<file path="config.mk">
export PLATFORM = asap7
export DESIGN_NAME = fpu_div_iter
export DESIGN_NICKNAME = d
export VERILOG_FILES = /design/src/rtl/fpu_pkg.sv /design/src/rtl/fpu_div_round.sv /design/src/rtl/fpu_div_iter.sv
export SDC_FILE = /design/constraint.sdc
export NUM_CORES = 1
export LEC_CHECK = 0
export BUFFER_PORTS_ARGS = -buffer_cell BUFx3_ASAP7_75t_R
export CORE_MARGIN = 1.2
export CORE_UTILIZATION = 56
export CORNER = BC
export DETAILED_ROUTE_END_ITERATION = 6
export GPL_TIMING_DRIVEN = 0
export HOLD_SLACK_MARGIN = 6.0
export PLACE_DENSITY = 0.79
export SYNTH_ARGS = -nofsm -noshare
export SYNTH_HDL_FRONTEND = slang
export SYNTH_HIERARCHICAL = 1
export SYNTH_MINIMUM_KEEP_SIZE = 0
export SYNTH_SLANG_ARGS = --single-unit
</file>
<file path="constraint.sdc">
# times in ps, capacitances in fF
create_clock -name i_clk -period 570 [get_ports i_clk]
set_input_delay 114 -clock i_clk [delete_from_list [all_inputs] [get_ports i_clk]]
set_output_delay 114 -clock i_clk [all_outputs]
set_load 10 [all_outputs]
</file>
<file path="src/rtl/fpu_pkg.sv">
// Shared FPU definitions: divider FSM states, opcode, flag indices,
// canonical NaN, exponent bias and an operand unpack helper (DAZ).
package fpu_pkg;

    typedef enum logic [2:0] {
        IDLE,
        PREP,
        ITER,
        ROUND,
        DONE
    } div_state_e;

    localparam logic [4:0]  FDIV_OP   = 5'b01101;
    localparam logic [31:0] CANON_NAN = 32'h7FC0_0000;

    localparam int FLAG_NV = 4;
    localparam int FLAG_DZ = 3;
    localparam int FLAG_OF = 2;
    localparam int FLAG_UF = 1;
    localparam int FLAG_NX = 0;

    localparam logic signed [9:0] EXP_BIAS = 10'sd127;

    // 24 mantissa bits plus guard and round
    localparam int ITER_CYCLES = 26;

    typedef struct packed {
        logic        sign;
        logic [7:0]  exp;
        logic [23:0] mant;
        logic        is_zero;
        logic        is_inf;
        logic        is_nan;
        logic        is_snan;
    } fp_unpk_t;

    // Subnormals collapse to signed zero; hidden bit restored otherwise.
    function automatic fp_unpk_t fp_unpack(input logic [31:0] x);
        fp_unpk_t u;
        u.sign    = x[31];
        u.exp     = x[30:23];
        u.is_zero = ~|x[30:23];
        u.is_nan  = (&x[30:23]) & (|x[22:0]);
        u.is_snan = u.is_nan & ~x[22];
        u.is_inf  = (&x[30:23]) & ~(|x[22:0]);
        u.mant    = u.is_zero ? 24'h0 : {1'b1, x[22:0]};
        return u;
    endfunction

endpackage

</file>
<file path="src/rtl/fpu_div_round.sv">
// Divider back end: round-to-nearest-even, carry renormalisation,
// overflow to infinity, flush-to-zero underflow, and IEEE packing.
// Ports: sign/exp/mant/guard/rnd/sticky in; packed result and flags out.
module fpu_div_round
    import fpu_pkg::*;
(
    input  logic              sign,
    input  logic signed [9:0] exp,
    input  logic [23:0]       mant,
    input  logic              guard,
    input  logic              rnd,
    input  logic              sticky,
    output logic [31:0]       result,
    output logic [4:0]        flags
);

    logic              up;
    logic [24:0]       sum;
    logic [22:0]       frac;
    logic signed [9:0] exp_n;
    logic              inexact;

    always_comb begin
        up      = guard & (rnd | sticky | mant[0]);
        sum     = {1'b0, mant} + {24'h0, up};
        inexact = guard | rnd | sticky;
        // carry out means the mantissa rolled to 2.0: shift and bump exp
        if (sum[24]) begin
            frac  = sum[23:1];
            exp_n = exp + 10'sd1;
        end else begin
            frac  = sum[22:0];
            exp_n = exp;
        end

        flags          = '0;
        result         = {sign, exp_n[7:0], frac};
        flags[FLAG_NX] = inexact;

        if (exp_n >= 10'sd255) begin
            result         = {sign, 8'hFF, 23'h0};
            flags[FLAG_OF] = 1'b1;
            flags[FLAG_NX] = 1'b1;
        end else if (exp_n <= 10'sd0) begin
            result         = {sign, 31'h0};
            flags[FLAG_UF] = 1'b1;
            flags[FLAG_NX] = 1'b1;
        end
    end

endmodule

</file>
<file path="src/rtl/fpu_div_iter.sv">
// Iterative single-precision divider: one restoring quotient bit per cycle.
// Ports: i_clk, i_reset, i_start, i_flush, i_rs1/2_data in;
// o_busy, o_valid, o_result, o_flags out.
module fpu_div_iter
    import fpu_pkg::*;
(
    input  logic        i_clk,
    input  logic        i_reset,
    input  logic        i_start,
    input  logic        i_flush,
    input  logic [31:0] i_rs1_data,
    input  logic [31:0] i_rs2_data,
    output logic        o_busy,
    output logic        o_valid,
    output logic [31:0] o_result,
    output logic [4:0]  o_flags
);

    div_state_e state_q, state_d;

    logic [4:0]        cnt_q;
    logic [31:0]       opa_q, opb_q;
    logic [25:0]       rem_q;
    logic [23:0]       divs_q;
    logic [25:0]       quo_q;
    logic              sign_q;
    logic signed [9:0] exp_q;
    logic [31:0]       pend_res_q, last_res_q;
    logic [4:0]        pend_flg_q, last_flg_q;

    fp_unpk_t ua, ub;
    logic        spec_hit;
    logic [31:0] spec_res;
    logic [4:0]  spec_flg;
    logic        s_res;

    logic              qbit;
    logic [25:0]       rem_nxt;
    logic              norm;
    logic [23:0]       r_mant;
    logic              r_guard, r_rnd, r_sticky;
    logic signed [9:0] r_exp;
    logic [31:0]       rnd_res;
    logic [4:0]        rnd_flg;

    // ---------------- special-case classification ----------------
    always_comb begin
        ua       = fp_unpack(opa_q);
        ub       = fp_unpack(opb_q);
        s_res    = ua.sign ^ ub.sign;
        spec_hit = 1'b1;
        spec_flg = '0;
        spec_res = {s_res, 31'h0};
        if (ua.is_nan || ub.is_nan) begin
            spec_res          = CANON_NAN;
            spec_flg[FLAG_NV] = ua.is_snan | ub.is_snan;
        end else if ((ua.is_inf && ub.is_inf) ||
                     (ua.is_zero && ub.is_zero)) begin
            spec_res          = CANON_NAN;
            spec_flg[FLAG_NV] = 1'b1;
        end else if (ua.is_inf) begin
            spec_res = {s_res, 8'hFF, 23'h0};
        end else if (ub.is_inf || ua.is_zero) begin
            spec_res = {s_res, 31'h0};
        end else if (ub.is_zero) begin
            spec_res          = {s_res, 8'hFF, 23'h0};
            spec_flg[FLAG_DZ] = 1'b1;
        end else begin
            spec_hit = 1'b0;
        end
    end

    // ---------------- restoring step ----------------
    always_comb begin
        qbit    = rem_q >= {2'b00, divs_q};
        rem_nxt = (qbit ? rem_q - {2'b00, divs_q} : rem_q) << 1;
    end

    // Quotient lies in (0.5, 2): bit 25 set means no normalisation shift.
    // When shifting, the round bit is the next quotient bit (qbit).
    always_comb begin
        norm     = quo_q[25];
        r_mant   = norm ? quo_q[25:2] : quo_q[24:1];
        r_guard  = norm ? quo_q[1] : quo_q[0];
        r_rnd    = norm ? quo_q[0] : qbit;
        r_sticky = |rem_q;
        r_exp    = norm ? exp_q : exp_q - 10'sd1;
    end

    fpu_div_round u_round (
        .sign   (sign_q),
        .exp    (r_exp),
        .mant   (r_mant),
        .guard  (r_guard),
        .rnd    (r_rnd),
        .sticky (r_sticky),
        .result (rnd_res),
        .flags  (rnd_flg)
    );

    // ---------------- FSM ----------------
    always_ff @(posedge i_clk or posedge i_reset) begin
        if (i_reset) state_q <= IDLE;
        else         state_q <= state_d;
    end

    always_comb begin
        state_d = state_q;
        unique case (state_q)
            IDLE:  if (i_start) state_d = PREP;
            PREP:  state_d = spec_hit ? DONE : ITER;
            ITER:  if (cnt_q == 5'(ITER_CYCLES - 1)) state_d = ROUND;
            ROUND: state_d = DONE;
            DONE:  state_d = IDLE;
            default: state_d = IDLE;
        endcase
        if (i_flush && state_q != IDLE) state_d = IDLE;
    end

    // ---------------- datapath ----------------
    always_ff @(posedge i_clk or posedge i_reset) begin
        if (i_reset) begin
            cnt_q      <= '0;
            opa_q      <= '0;
            opb_q      <= '0;
            rem_q      <= '0;
            divs_q     <= '0;
            quo_q      <= '0;
            sign_q     <= 1'b0;
            exp_q      <= '0;
            pend_res_q <= '0;
            pend_flg_q <= '0;
            last_res_q <= '0;
            last_flg_q <= '0;
        end else begin
            unique case (state_q)
                IDLE: begin
                    if (i_start) begin
                        opa_q <= i_rs1_data;
                        opb_q <= i_rs2_data;
                    end
                end
                PREP: begin
                    rem_q  <= {2'b00, ua.mant};
                    divs_q <= ub.mant;
                    quo_q  <= '0;
                    cnt_q  <= '0;
                    sign_q <= s_res;
                    exp_q  <= $signed({2'b00, ua.exp})
                            - $signed({2'b00, ub.exp}) + EXP_BIAS;
                    if (spec_hit) begin
                        pend_res_q <= spec_res;
                        pend_flg_q <= spec_flg;
                    end
                end
                ITER: begin
                    quo_q <= {quo_q[24:0], qbit};
                    rem_q <= rem_nxt;
                    cnt_q <= cnt_q + 5'd1;
                end
                ROUND: begin
                    pend_res_q <= rnd_res;
                    pend_flg_q <= rnd_flg;
                end
                DONE: begin
                    if (!i_flush) begin
                        last_res_q <= pend_res_q;
                        last_flg_q <= pend_flg_q;
                    end
                end
                default: ;
            endcase
        end
    end

    // A flush landing in DONE suppresses the strobe and the update.
    assign o_busy   = state_q != IDLE;
    assign o_valid  = (state_q == DONE) && !i_flush;
    assign o_result = o_valid ? pend_res_q : last_res_q;
    assign o_flags  = o_valid ? pend_flg_q : last_flg_q;

endmodule

</file>
==> out/metrics.yaml, run 1 <==
share_of_the_synthesized_area_in_compound_gates_ao_oa_aoi_oai_pct: 21.30
worstHoldPathType: "reg2reg"
clk_root_buffer_cell: "BUFx4"
design.portCount: 107
coreArea_um2: 371.6
r2r_end: "pend_res_q[22]$_DFFE_PP0P_"
sw_frac_of_total_pct: 40.82
finalNetCount: 1881
num_vias: 14770
drc: 0
post-synth-top-area-cell: "DFFASRHQNx1"
max-cap-violations: 0
synth.most_common_cell: "DFFASRHQNx1"
clock_tree.htree_level_count: 1
cts_inserted_buffers: 28
rows: 71
dieHeight_um: 21.86
power_mw: 4.722
netlist_area_um2: 212.1
drt_first_iter_violations: 365
gr-total-overflow: 0
finalCriticalPeriod_ps: 459.9
post_synth_main_area_contributors: "DFFASRHQNx1, NAND2x1, OA21x2, XNOR2x2, AND2x2"
drt.antenna.violating_nets: 0
grt_first_pass_wirelength_mm: 6.942
layout-area-overhead-vs-synth_pct: 15.17
ff2ff_setup_slack_ps: 121
setup_viol: 0
synthDistinctLibCells: 50
timing.critical_path.cells: "INVx1 -> BUFx2 -> OR4x1 -> BUFx2 -> BUFx2 -> NAND2x1 -> OA21x2 -> BUFx3"
clkSlewWorstSetupHoldPaths_ps: 12
main_combinational_cell_family_by_area_after_synthesis: "compound AO/OA/AOI/OAI gates"
holdBufCountCts: 0
timing.hold.ws_ps: 33.12
p_clk_share_pct: 11.3
finalClockSkew_ps: 6.398
r2r-start: "quo_q[25]$_DFFE_PP0P_"
cp.arrival_ps: 346
first_global_vias: 13510
cellInternalPower_mw: 2.794
synth_seq_area_share_pct: 41.65
synth-adder-area-share_pct: 1.341
critPathMaxStageDelay_ps: 58
clock_sink_count: 233
detail_route.first_pass.iterations: 5
comb_power_share_pct: 63.2
share_of_post_route_cells_with_drive_strength_above_1_pct: 37.32
globalplace.congestion: 0.6003
routedWlPerCell_um: 2.215
power_density_nw_per_um2: 19330
die_w_um: 21.86
outcome: "finished clean"
final_hold_viol_count: 0
floorplan.die_area_um2: 477.8
worst-r2r-cell-count: 14
path_max_fanout: 10
rsz0062_at_grt: "false"
detail_route.wirelength_mm: 4.368
route.detailed.vias_per_inst: 7.488
maxSlewViolCount: 0
num_antenna_cells: 0
grt_usage_pct: 10.95
setup.worst_path.end_class: "primary output"
worstSetupPathType: "reg2out"
peakVddDrop_v: 0.006575
postSynthCellCount: 1437
grt_start_max_net_pins: 64
relSlewSlack_pct: 71.71
clock_latency_ps: 77
crit_cells: 8
postSynthRegisterBits: 233
worst_path_dominant_cell_family: "buffers and inverters"
post_cts_resized: 0
crit_buf_inv: 5
max_clock_freq_ghz: 2.174
share_of_synthesized_cell_area_in_and_or_nand_and_nor_gates_pct: 20.74
whs_endpoint: "quo_q[11]$_DFFE_PP0P_"
yosys.area_share.xor_xnor_pct: 9.261
timing_worst_slew_pin_value_ps: 90.54
wp_data_required_ps: 456
timing.critical_path.slowest_stage_cell: "DFFASRHQNx1"
starting_utilization_of_the_core_area_pct: 57.06
worst_hold_path.num_cells: 1
switching_power_mw: 1.927
clock_path_buffers: 3
static-leakage-power_nw: 133.7
tritoncts: "done"
ys_async_sr_fraction_pct: 100.0
yosys_warnings: 33
dp.final_hpwl_mm: 3.456
place.port_buffers: 106
syn_area_per_cell_um2: 0.1476
cts_setup_buffers: 0
critical-path-top-cell-by-count: "BUFx2"
critPathLaunchType: "flip-flop"
synth.top_cell.area_share_pct: 41.65
min-delay-start: "quo_q[10]$_DFFE_PP0P_"
power.share.sequential_pct: 25.5
layout_worst_path_cycle_share_pct: 80.69
synth_top_flop_cell: "DFFASRHQNx1"
synth.top_cells.by_count: "DFFASRHQNx1, NAND2x1, OA21x2"
## state kept, by name, summed over array words and instances (netlist names)
signal	flops
cnt_q	5
divs_q	24
exp_q	10
last_flg_q	5
last_res_q	32
opa_q	32
opb_q	32
pend_flg_q	5
pend_res_q	32
quo_q	26
rem_q	26
sign_q	1
state_q	3
## worst max-delay path by stage
stage | startpoint | endpoint | slack [ps]
6_report | state_q[1]$_DFFE_PP0P_ | o_result[4] | 110
5_1_grt | state_q[1]$_DFFE_PP0P_ | o_result[0] | 96
4_1_cts | state_q[1]$_DFFE_PP0P_ | o_result[2] | 110
3_5_place_dp | quo_q[25]$_DFFE_PP0P_ | pend_res_q[22]$_DFFE_PP0P_ | 130
3_3_place_gp | i_reset | last_res_q[0]$_DFFE_PP0P_ | -103
2_1_floorplan | i_reset | cnt_q[0]$_DFFE_PP0P_ | 13
## power by group through the flow
stage	combinational [mW]	clock, mW	sequential (mW)
3_3_place_gp	2.94	0	1.23
2_1_floorplan	2.66	0	1.18
6_report	2.98	0.532	1.21
3_5_place_dp	2.97	0	1.21
4_1_cts	2.98	0.535	1.20
5_1_grt	3.09	0.556	1.22
## layout by cell type, fill, tap and decap left out, types with 19 or more instances in the layout
| master | synthesis | final |
|---|---|---|
| NAND2x1 | 158 | 158 |
| XNOR2x2 | 81 | 81 |
| OR3x1 | 49 | 49 |
| BUFx2 | 76 | 88 |
| DFFASRHQNx1 | 233 | 233 |
| AND4x1 | 27 | 27 |
| OA211x2 | 26 | 26 |
| AOI21x1 | 36 | 36 |
| OAI21x1 | 34 | 34 |
| AND4x2 | 29 | 29 |
| AO32x1 | 32 | 32 |
| AO21x1 | 59 | 59 |
| BUFx8 | 0 | 29 |
| OA21x2 | 131 | 131 |
| TIEHIx1 | 1 | 233 |
| AO22x1 | 19 | 19 |
| XOR2x2 | 24 | 24 |
| AND2x2 | 78 | 78 |
| BUFx3 | 3 | 109 |
| INVx1 | 113 | 112 |
| AND3x1 | 46 | 46 |
## cells by family after synthesis
kind of cell,after synthesis
flops,233
simple gates,466
compound gates,395
other cells,2
xor+xnor,121
buf+inv,200
fa+ha+maj,20
## layout make-up
class                   instances  area (um2)
plain buffers                  87       7.086
clock buffers                  46       6.926
clock inverters                 4      0.3208
fillers                      1931       127.4
inverters                     113       4.972
multi-input cells            1002       111.6
flip-flops and latches        233       88.33
well taps                     142       4.141
tie cells                     235       10.28
repair buffers                110       10.56
## through the flow
step / utilization [%] / area [um2] / setup TNS, ps / cells / worst slack (ps)
6_report: 65.72 / 244.2 / 0 / 1972 / 110.1
5_1_grt: 65.72 / 244.2 / 0 / 1972 / 96.13
4_1_cts: 65.72 / 244.2 / 0 / 1972 / 110.2
3_5_place_dp: 63.77 / 237.0 / 0 / 1922 / 130.0
3_3_place_gp: 63.42 / 235.7 / -21299 / 1918 / -102.5
2_1_floorplan: - / 222.3 / 0 / 1670 / 13.49
## layer usage
layer / up-vias / track usage [%] / wire [um]
M5: 2 / 1.521 / 80
M7: - / 0 / 0
M3: 916 / 23.38 / 2236
M1: 5489 / - / -
M6: 0 / 0 / 0
M4: 98 / 2.473 / 497
M2: 8262 / 25.96 / 1553
No activity file was read; power rests on OpenSTA's default activity.
==> run 2: changes to the inputs <==
--- a/config.mk
+++ b/config.mk
@@ -7,12 +7,12 @@
 export LEC_CHECK = 0
 export BUFFER_PORTS_ARGS = -buffer_cell BUFx3_ASAP7_75t_R
 export CORE_MARGIN = 1.2
-export CORE_UTILIZATION = 56
+export CORE_UTILIZATION = 60
 export CORNER = BC
 export DETAILED_ROUTE_END_ITERATION = 6
 export GPL_TIMING_DRIVEN = 0
 export HOLD_SLACK_MARGIN = 6.0
-export PLACE_DENSITY = 0.79
+export PLACE_DENSITY = 0.81
 export SYNTH_ARGS = -nofsm -noshare
 export SYNTH_HDL_FRONTEND = slang
 export SYNTH_HIERARCHICAL = 1
==> constraint.sdc (replaced) <==
# times in ps, capacitances in fF
create_clock -name i_clk -period 480 [get_ports i_clk]
set_input_delay 96 -clock i_clk [delete_from_list [all_inputs] [get_ports i_clk]]
set_output_delay 96 -clock i_clk [all_outputs]
set_load 10 [all_outputs]
==> run 2 against run 1 <==
  * Register-to-register slack lost 90 ps
  * Clock power grew 29%
  * Largest power group unchanged
  * Non-clock buffer count shrank 2
  * Routed wire length grew 0.53%
==> out/metrics.yaml, run 2 (synthesis gave the netlist of run 1 again) <==
clock_path_buffers: 3  # unchanged
worst_path_dominant_cell_family: "simple AND/OR/NAND/NOR gates"
routedWlPerCell_um: 2.233  # +0.83%
post_cts_resized: 0  # unchanged
timing.critical_path.cells: "BUFx2 -> INVx1 -> BUFx2 -> AOI21x1 -> AND5x1 -> AND3x2 -> AND4x2 -> XOR2x1 -> OR5x2 -> BUFx6f -> AND4x2 -> OR2x2 -> OA211x2 -> AO21x1"
dieHeight_um: 21.20  # -3.0%
peakVddDrop_v: 0.006924  # +5.3%
wp_data_required_ps: 548  # +92 ps
clock_sink_count: 233  # unchanged
share_of_post_route_cells_with_drive_strength_above_1_pct: 37.25  # -0.069 points
path_max_fanout: 10  # unchanged
clkSlewWorstSetupHoldPaths_ps: 12  # about the same
final_hold_viol_count: 0  # unchanged
setup.worst_path.end_class: "flip-flop"
holdBufCountCts: 0  # unchanged
finalClockSkew_ps: 6.730  # +0.3316 ps
max-cap-violations: 0  # unchanged
finalSetupTns_ps: 0  # unchanged
relSlewSlack_pct: 38.29  # -33 points
power_density_nw_per_um2: 23220  # +20%
detail_route.wirelength_mm: 4.391  # +0.53%
rows: 69  # -2.8%
cts_inserted_buffers: 27  # -3.6%
clock_tree.htree_level_count: 1  # unchanged
final_worst_setup_slack_ps: 30.78  # -79.28 ps
setup_viol: 0  # unchanged
design.portCount: 107  # unchanged
utilization_pct: 69.97  # +4.3 points
crit_buf_inv: 4  # -1
static-leakage-power_nw: 134.0  # +0.20%
finalCriticalPeriod_ps: 449.2
clock_latency_ps: 77  # about the same
ff2ff_setup_slack_ps: 31  # -90 ps
starting_utilization_of_the_core_area_pct: 60.75  # +3.7 points
clk_root_buffer_cell: "BUFx4"
layout-area-overhead-vs-synth_pct: 15.19  # about the same
worstSetupPathType: "reg2reg"
worst_slack_after_detailed_placement_ps: 40.26  # -89.70 ps
drt_first_iter_violations: 458  # +25%
finalNetCount: 1878  # -0.16%
outcome: "finished clean"
timing_worst_slew_pin_value_ps: 197.5  # +106.9 ps
r2r_end: "pend_res_q[22]$_DFFE_PP0P_"
num_vias: 14860  # +0.62%
grt_usage_pct: 11.69  # +0.73 points
place.detailed.instances: 1916  # -0.31%
final_instance_count_excl_fillers: 1966  # -0.30%
cp.arrival_ps: 517  # +171 ps
place.port_buffers: 106  # unchanged
globalplace.congestion: 0.5916  # -1.4%
die_w_um: 21.20  # -3.0%
maxSlewViolCount: 0  # unchanged
fin_area_um2: 244.3  # about the same
first_global_vias: 13380  # -0.98%
drc: 0  # unchanged
worst-r2r-cell-count: 14  # unchanged
critPathLaunchType: "flip-flop"
dp.final_hpwl_mm: 3.453  # about the same
num_antenna_cells: 0  # unchanged
tritoncts: "done"
critPathMaxStageDelay_ps: 49  # -9 ps
grt_start_max_net_pins: 93  # +45%
rsz0062_at_grt: "false"
r2r-start: "quo_q[25]$_DFFE_PP0P_"
drt.antenna.violating_nets: 0  # unchanged
worstHoldPathType: "in2async"
coreArea_um2: 349.1  # -6.1%
cts_setup_buffers: 0  # unchanged
timing.critical_path.slowest_stage_cell: "OR5x2"
mostFrequentLayoutCells: "DFFASRHQNx1, TIEHIx1, NAND2x1"
grt_first_pass_wirelength_mm: 6.978  # +0.52%
route.detailed.vias_per_inst: 7.558  # +0.93%
gr-total-overflow: 0  # unchanged
layout_worst_path_cycle_share_pct: 93.59
max_clock_freq_ghz: 2.226
floorplan.die_area_um2: 449.4  # -5.9%
detail_route.first_pass.iterations: 4  # -1
placed_area_um2: 236.3  # -0.31%
run 2: final cells by class:
class / count / area (um2)
Buffer: 87 / 7.086
Clock buffer: 45 / 7.655
Clock inverter: 5 / 0.3645
Fill cell: 1791 / 104.8
Inverter: 113 / 5.001
Multi-Input combinational cell: 1002 / 111.6
Sequential cell: 233 / 88.33
Tap cell: 138 / 4.024
Tie cell: 235 / 10.28
Timing Repair Buffer: 108 / 9.914
run 2: where the power goes:
group / switching, mW / internal (mW)
clock: 0.267 / 0.419
combinational: 1.71 / 1.84
sequential: 0.327 / 1.11
total: 2.30 / 3.37
run 2: worst max path at each step:
stage | start | endpoint | slack (ps) | depth (start not counted)
2_1_floorplan | quo_q[25]$_DFFE_PP0P_ | pend_res_q[22]$_DFFE_PP0P_ | 81 | 14
3_3_place_gp | quo_q[25]$_DFFE_PP0P_ | pend_res_q[22]$_DFFE_PP0P_ | 43 | 14
3_5_place_dp | quo_q[25]$_DFFE_PP0P_ | pend_res_q[22]$_DFFE_PP0P_ | 40 | 14
4_1_cts | quo_q[25]$_DFFE_PP0P_ | pend_res_q[22]$_DFFE_PP0P_ | 35 | 14
5_1_grt | quo_q[25]$_DFFE_PP0P_ | pend_res_q[22]$_DFFE_PP0P_ | 20 | 14
6_report | quo_q[25]$_DFFE_PP0P_ | pend_res_q[22]$_DFFE_PP0P_ | 31 | 14
run 2: metrics by stage:
| stage | hold slack, ps | power, mW |
|---|---|---|
| 2_1_floorplan | 36.82 | 4.548 |
| 6_report | 23.30 | 5.672 |
| 4_1_cts | 28.49 | 5.661 |
| 3_3_place_gp | 37.21 | 4.943 |
| 5_1_grt | 24.85 | 5.843 |
| 3_5_place_dp | 37.53 | 4.974 |
run 2: per-layer routing:
layer / wire length [um] / vias up / part of all wire (%) / GRT usage, %
M1: - / 5485 / - / -
M2: 1550 / 8201 / 35 / 28.72
M3: 2132 / 1064 / 49 / 23.30
M4: 605 / 107 / 14 / 3.464
M5: 103 / 2 / 2.3 / 1.827
M6: 0 / 0 / 0 / 0
M7: 0 / - / 0 / 0
==> run 3: changes to the inputs <==
==> constraint.sdc (replaced) <==
# times in ps, capacitances in fF
create_clock -name i_clk -period 480 [get_ports i_clk]
set_input_delay 48 -clock i_clk [delete_from_list [all_inputs] [get_ports i_clk]]
set_output_delay 48 -clock i_clk [all_outputs]
set_load 10 [all_outputs]
==> run 3 against run 2 <==
  * Core utilization up 3.8 points
  * Global-route usage increased by 0.85 points
  * Sequential share of layout area down 1.9 points
  * Non-clock buffer count up 184
  * First-iteration DRC count is 7.4% higher
  * Hold slack lost 13 ps
  * Critical path depth unchanged
  * Largest power group unchanged
  * Critical endpoint unchanged
  * Power rose by 2.0%
  * Die area stayed put
==> out/metrics.yaml, run 3 (synthesis gave the netlist of run 1 again) <==
outcome: "finished clean"
first_global_vias: 14390  # +7.5%
setup.worst_path.end_class: "flip-flop"
clock_latency_ps: 78  # about the same
rows: 69  # unchanged
clock_sink_count: 233  # unchanged
peakVddDrop_v: 0.006960  # +0.53%
timing_worst_slew_pin_value_ps: 218.7  # +21.25 ps
cts_setup_buffers: 0  # unchanged
route.detailed.vias_per_inst: 7.530  # -0.37%
static-leakage-power_nw: 142.2  # +6.1%
layout_worst_path_cycle_share_pct: 93.47  # -0.11 points
post_cts_resized: 0  # unchanged
dp.final_hpwl_mm: 3.453  # unchanged
floorplan.die_area_um2: 449.4  # unchanged
sw_frac_of_total_pct: 40.73  # +0.16 points
share_of_post_route_cells_with_drive_strength_above_1_pct: 42.99  # +5.7 points
drt.antenna.violating_nets: 0  # unchanged
layout-area-overhead-vs-synth_pct: 21.51
min-delay-start: "i_rs1_data[29]"
grt_usage_pct: 12.53  # +0.85 points
starting_utilization_of_the_core_area_pct: 60.75  # unchanged
p_clk_share_pct: 11.9  # -0.2 points
clock_path_buffers: 3  # unchanged
mostFrequentLayoutCells: "BUFx2, DFFASRHQNx1, TIEHIx1"
commonest_non_fill_non_tap_cell_in_the_layout: "BUFx2"
max_clock_freq_ghz: 2.229  # +0.12%
finalClockSkew_ps: 7.320  # +0.5898 ps
detail_route.wirelength_mm: 4.907  # +12%
finalNetCount: 2062  # +9.8%
routedWlPerCell_um: 2.282  # +2.2%
drc: 0  # unchanged
critPathLaunchType: "flip-flop"
dieHeight_um: 21.20  # unchanged
cellInternalPower_mw: 3.431  # +1.8%
maxSlewViolCount: 0  # unchanged
rsz0062_at_grt: "false"
finalSetupTns_ps: 0  # unchanged
cts_inserted_buffers: 27  # unchanged
clock_tree.htree_level_count: 1  # unchanged
placed_area_um2: 236.3  # unchanged
final_hold_viol_count: 0  # unchanged
relSlewSlack_pct: 31.65  # -6.6 points
place.port_buffers: 106  # unchanged
comb_power_share_pct: 63.1  # +0.6 points
globalplace.congestion: 0.5916  # unchanged
num_vias: 16190  # +9.0%
clkSlewWorstSetupHoldPaths_ps: 13  # about the same
cp.arrival_ps: 518  # about the same
crit_path_start: "quo_q[25]$_DFFE_PP0P_"
path_max_fanout: 10  # unchanged
grt_start_max_net_pins: 93  # unchanged
setup_viol: 0  # unchanged
tritoncts: "done"
die_w_um: 21.20  # unchanged
clk_root_buffer_cell: "BUFx4"
num_antenna_cells: 0  # unchanged
max-cap-violations: 0  # unchanged
gr-total-overflow: 0  # unchanged
coreArea_um2: 349.1  # unchanged
worstSetupPathType: "reg2reg"
holdBufCountCts: 159  # +159
finalCriticalPeriod_ps: 448.7  # -0.5439 ps
wp_data_required_ps: 549  # about the same
grt_first_pass_wirelength_mm: 7.482  # +7.2%
detail_route.first_pass.iterations: 4  # unchanged
design.portCount: 107  # unchanged
worstHoldPathType: "in2reg"
r2r-start: "quo_q[25]$_DFFE_PP0P_"
power_density_nw_per_um2: 22460  # -3.3%
power.share.sequential_pct: 25.0  # -0.4 points
switching_power_mw: 2.357  # +2.5%
fin_area_um2: 257.7  # +5.5%
drt_first_iter_violations: 492  # +7.4%
## run 3: changes by cell type in the layout (fill, tap and decap cells not counted), sizes merged
cell	previous run	this run
BUF	240	424
## run 3: worst paths after layout
| path | end | slack (ps) | cells past startpoint |
|---|---|---|---|
| worst max-delay path | pend_res_q[22]$_DFFE_PP0P_ | 31 | 14 |
| worst min-delay path | opa_q[29]$_DFFE_PP0P_ | 11 | 4 |
| worst max register to register | pend_res_q[22]$_DFFE_PP0P_ | 31 | 14 |
| worst min register to register | last_res_q[24]$_DFFE_PP0P_ | 38 | 1 |
| max in group asynchronous | opa_q[20]$_DFFE_PP0P_ | 339 | 7 |
| min in group asynchronous | last_res_q[27]$_DFFE_PP0P_ | 12 | 5 |
## run 3: final cells by class
type,instances,area (um2)
tie,235,10.28
timing repair buffer,292,23.33
clock inverter,5,0.3645
buffer,87,7.086
fill,1620,91.40
multi-input combinational,1002,111.6
clock buffer,45,7.655
sequential,233,88.33
inverter,113,5.001
tap,138,4.024
## run 3: metrics by stage
stage	std cells	hold slack, ps	util (%)	setup slack (ps)	total power, mW
after floorplan	1670	36.82	-	80.51	4.548
after global placement	1914	37.21	67.48	42.71	4.943
after detailed placement	1916	37.53	67.68	40.26	4.974
after CTS	2125	6.010	73.29	35.44	5.733
after global routing	2150	6.287	73.82	19.77	5.950
final	2150	10.52	73.82	31.33	5.788
## run 3: critical path: stages (launching register included)
cell         delay (ps)
DFFASRHQNx1          49
BUFx2                27
INVx1                30
BUFx2                37
AOI21x1              23
AND5x1               41
AND3x2               34
AND4x2               32
XOR2x1               18
OR5x2                48
BUFx6f               22
AND4x2               15
OR2x2                15
OA211x2              25
AO21x1               16
## run 3: power by group through the flow
stage / clock network (mW) / registers, mW / logic [mW]
after floorplan: 0 / 1.39 / 3.15
after global placement: 0 / 1.45 / 3.49
after detailed placement: 0 / 1.45 / 3.53
after CTS: 0.690 / 1.43 / 3.61
after global routing: 0.716 / 1.46 / 3.78
final: 0.691 / 1.44 / 3.65
## run 3: routing by layer
layer / GRT usage (%) / vias to the layer above / routed length, um
M3: 25.92 / 1306 / 2474
M4: 3.473 / 119 / 666
M5: 1.872 / 0 / 122
M2: 29.96 / 8910 / 1643
M1: - / 5854 / -
M7: 0 / - / 0
M6: 0 / 0 / 0
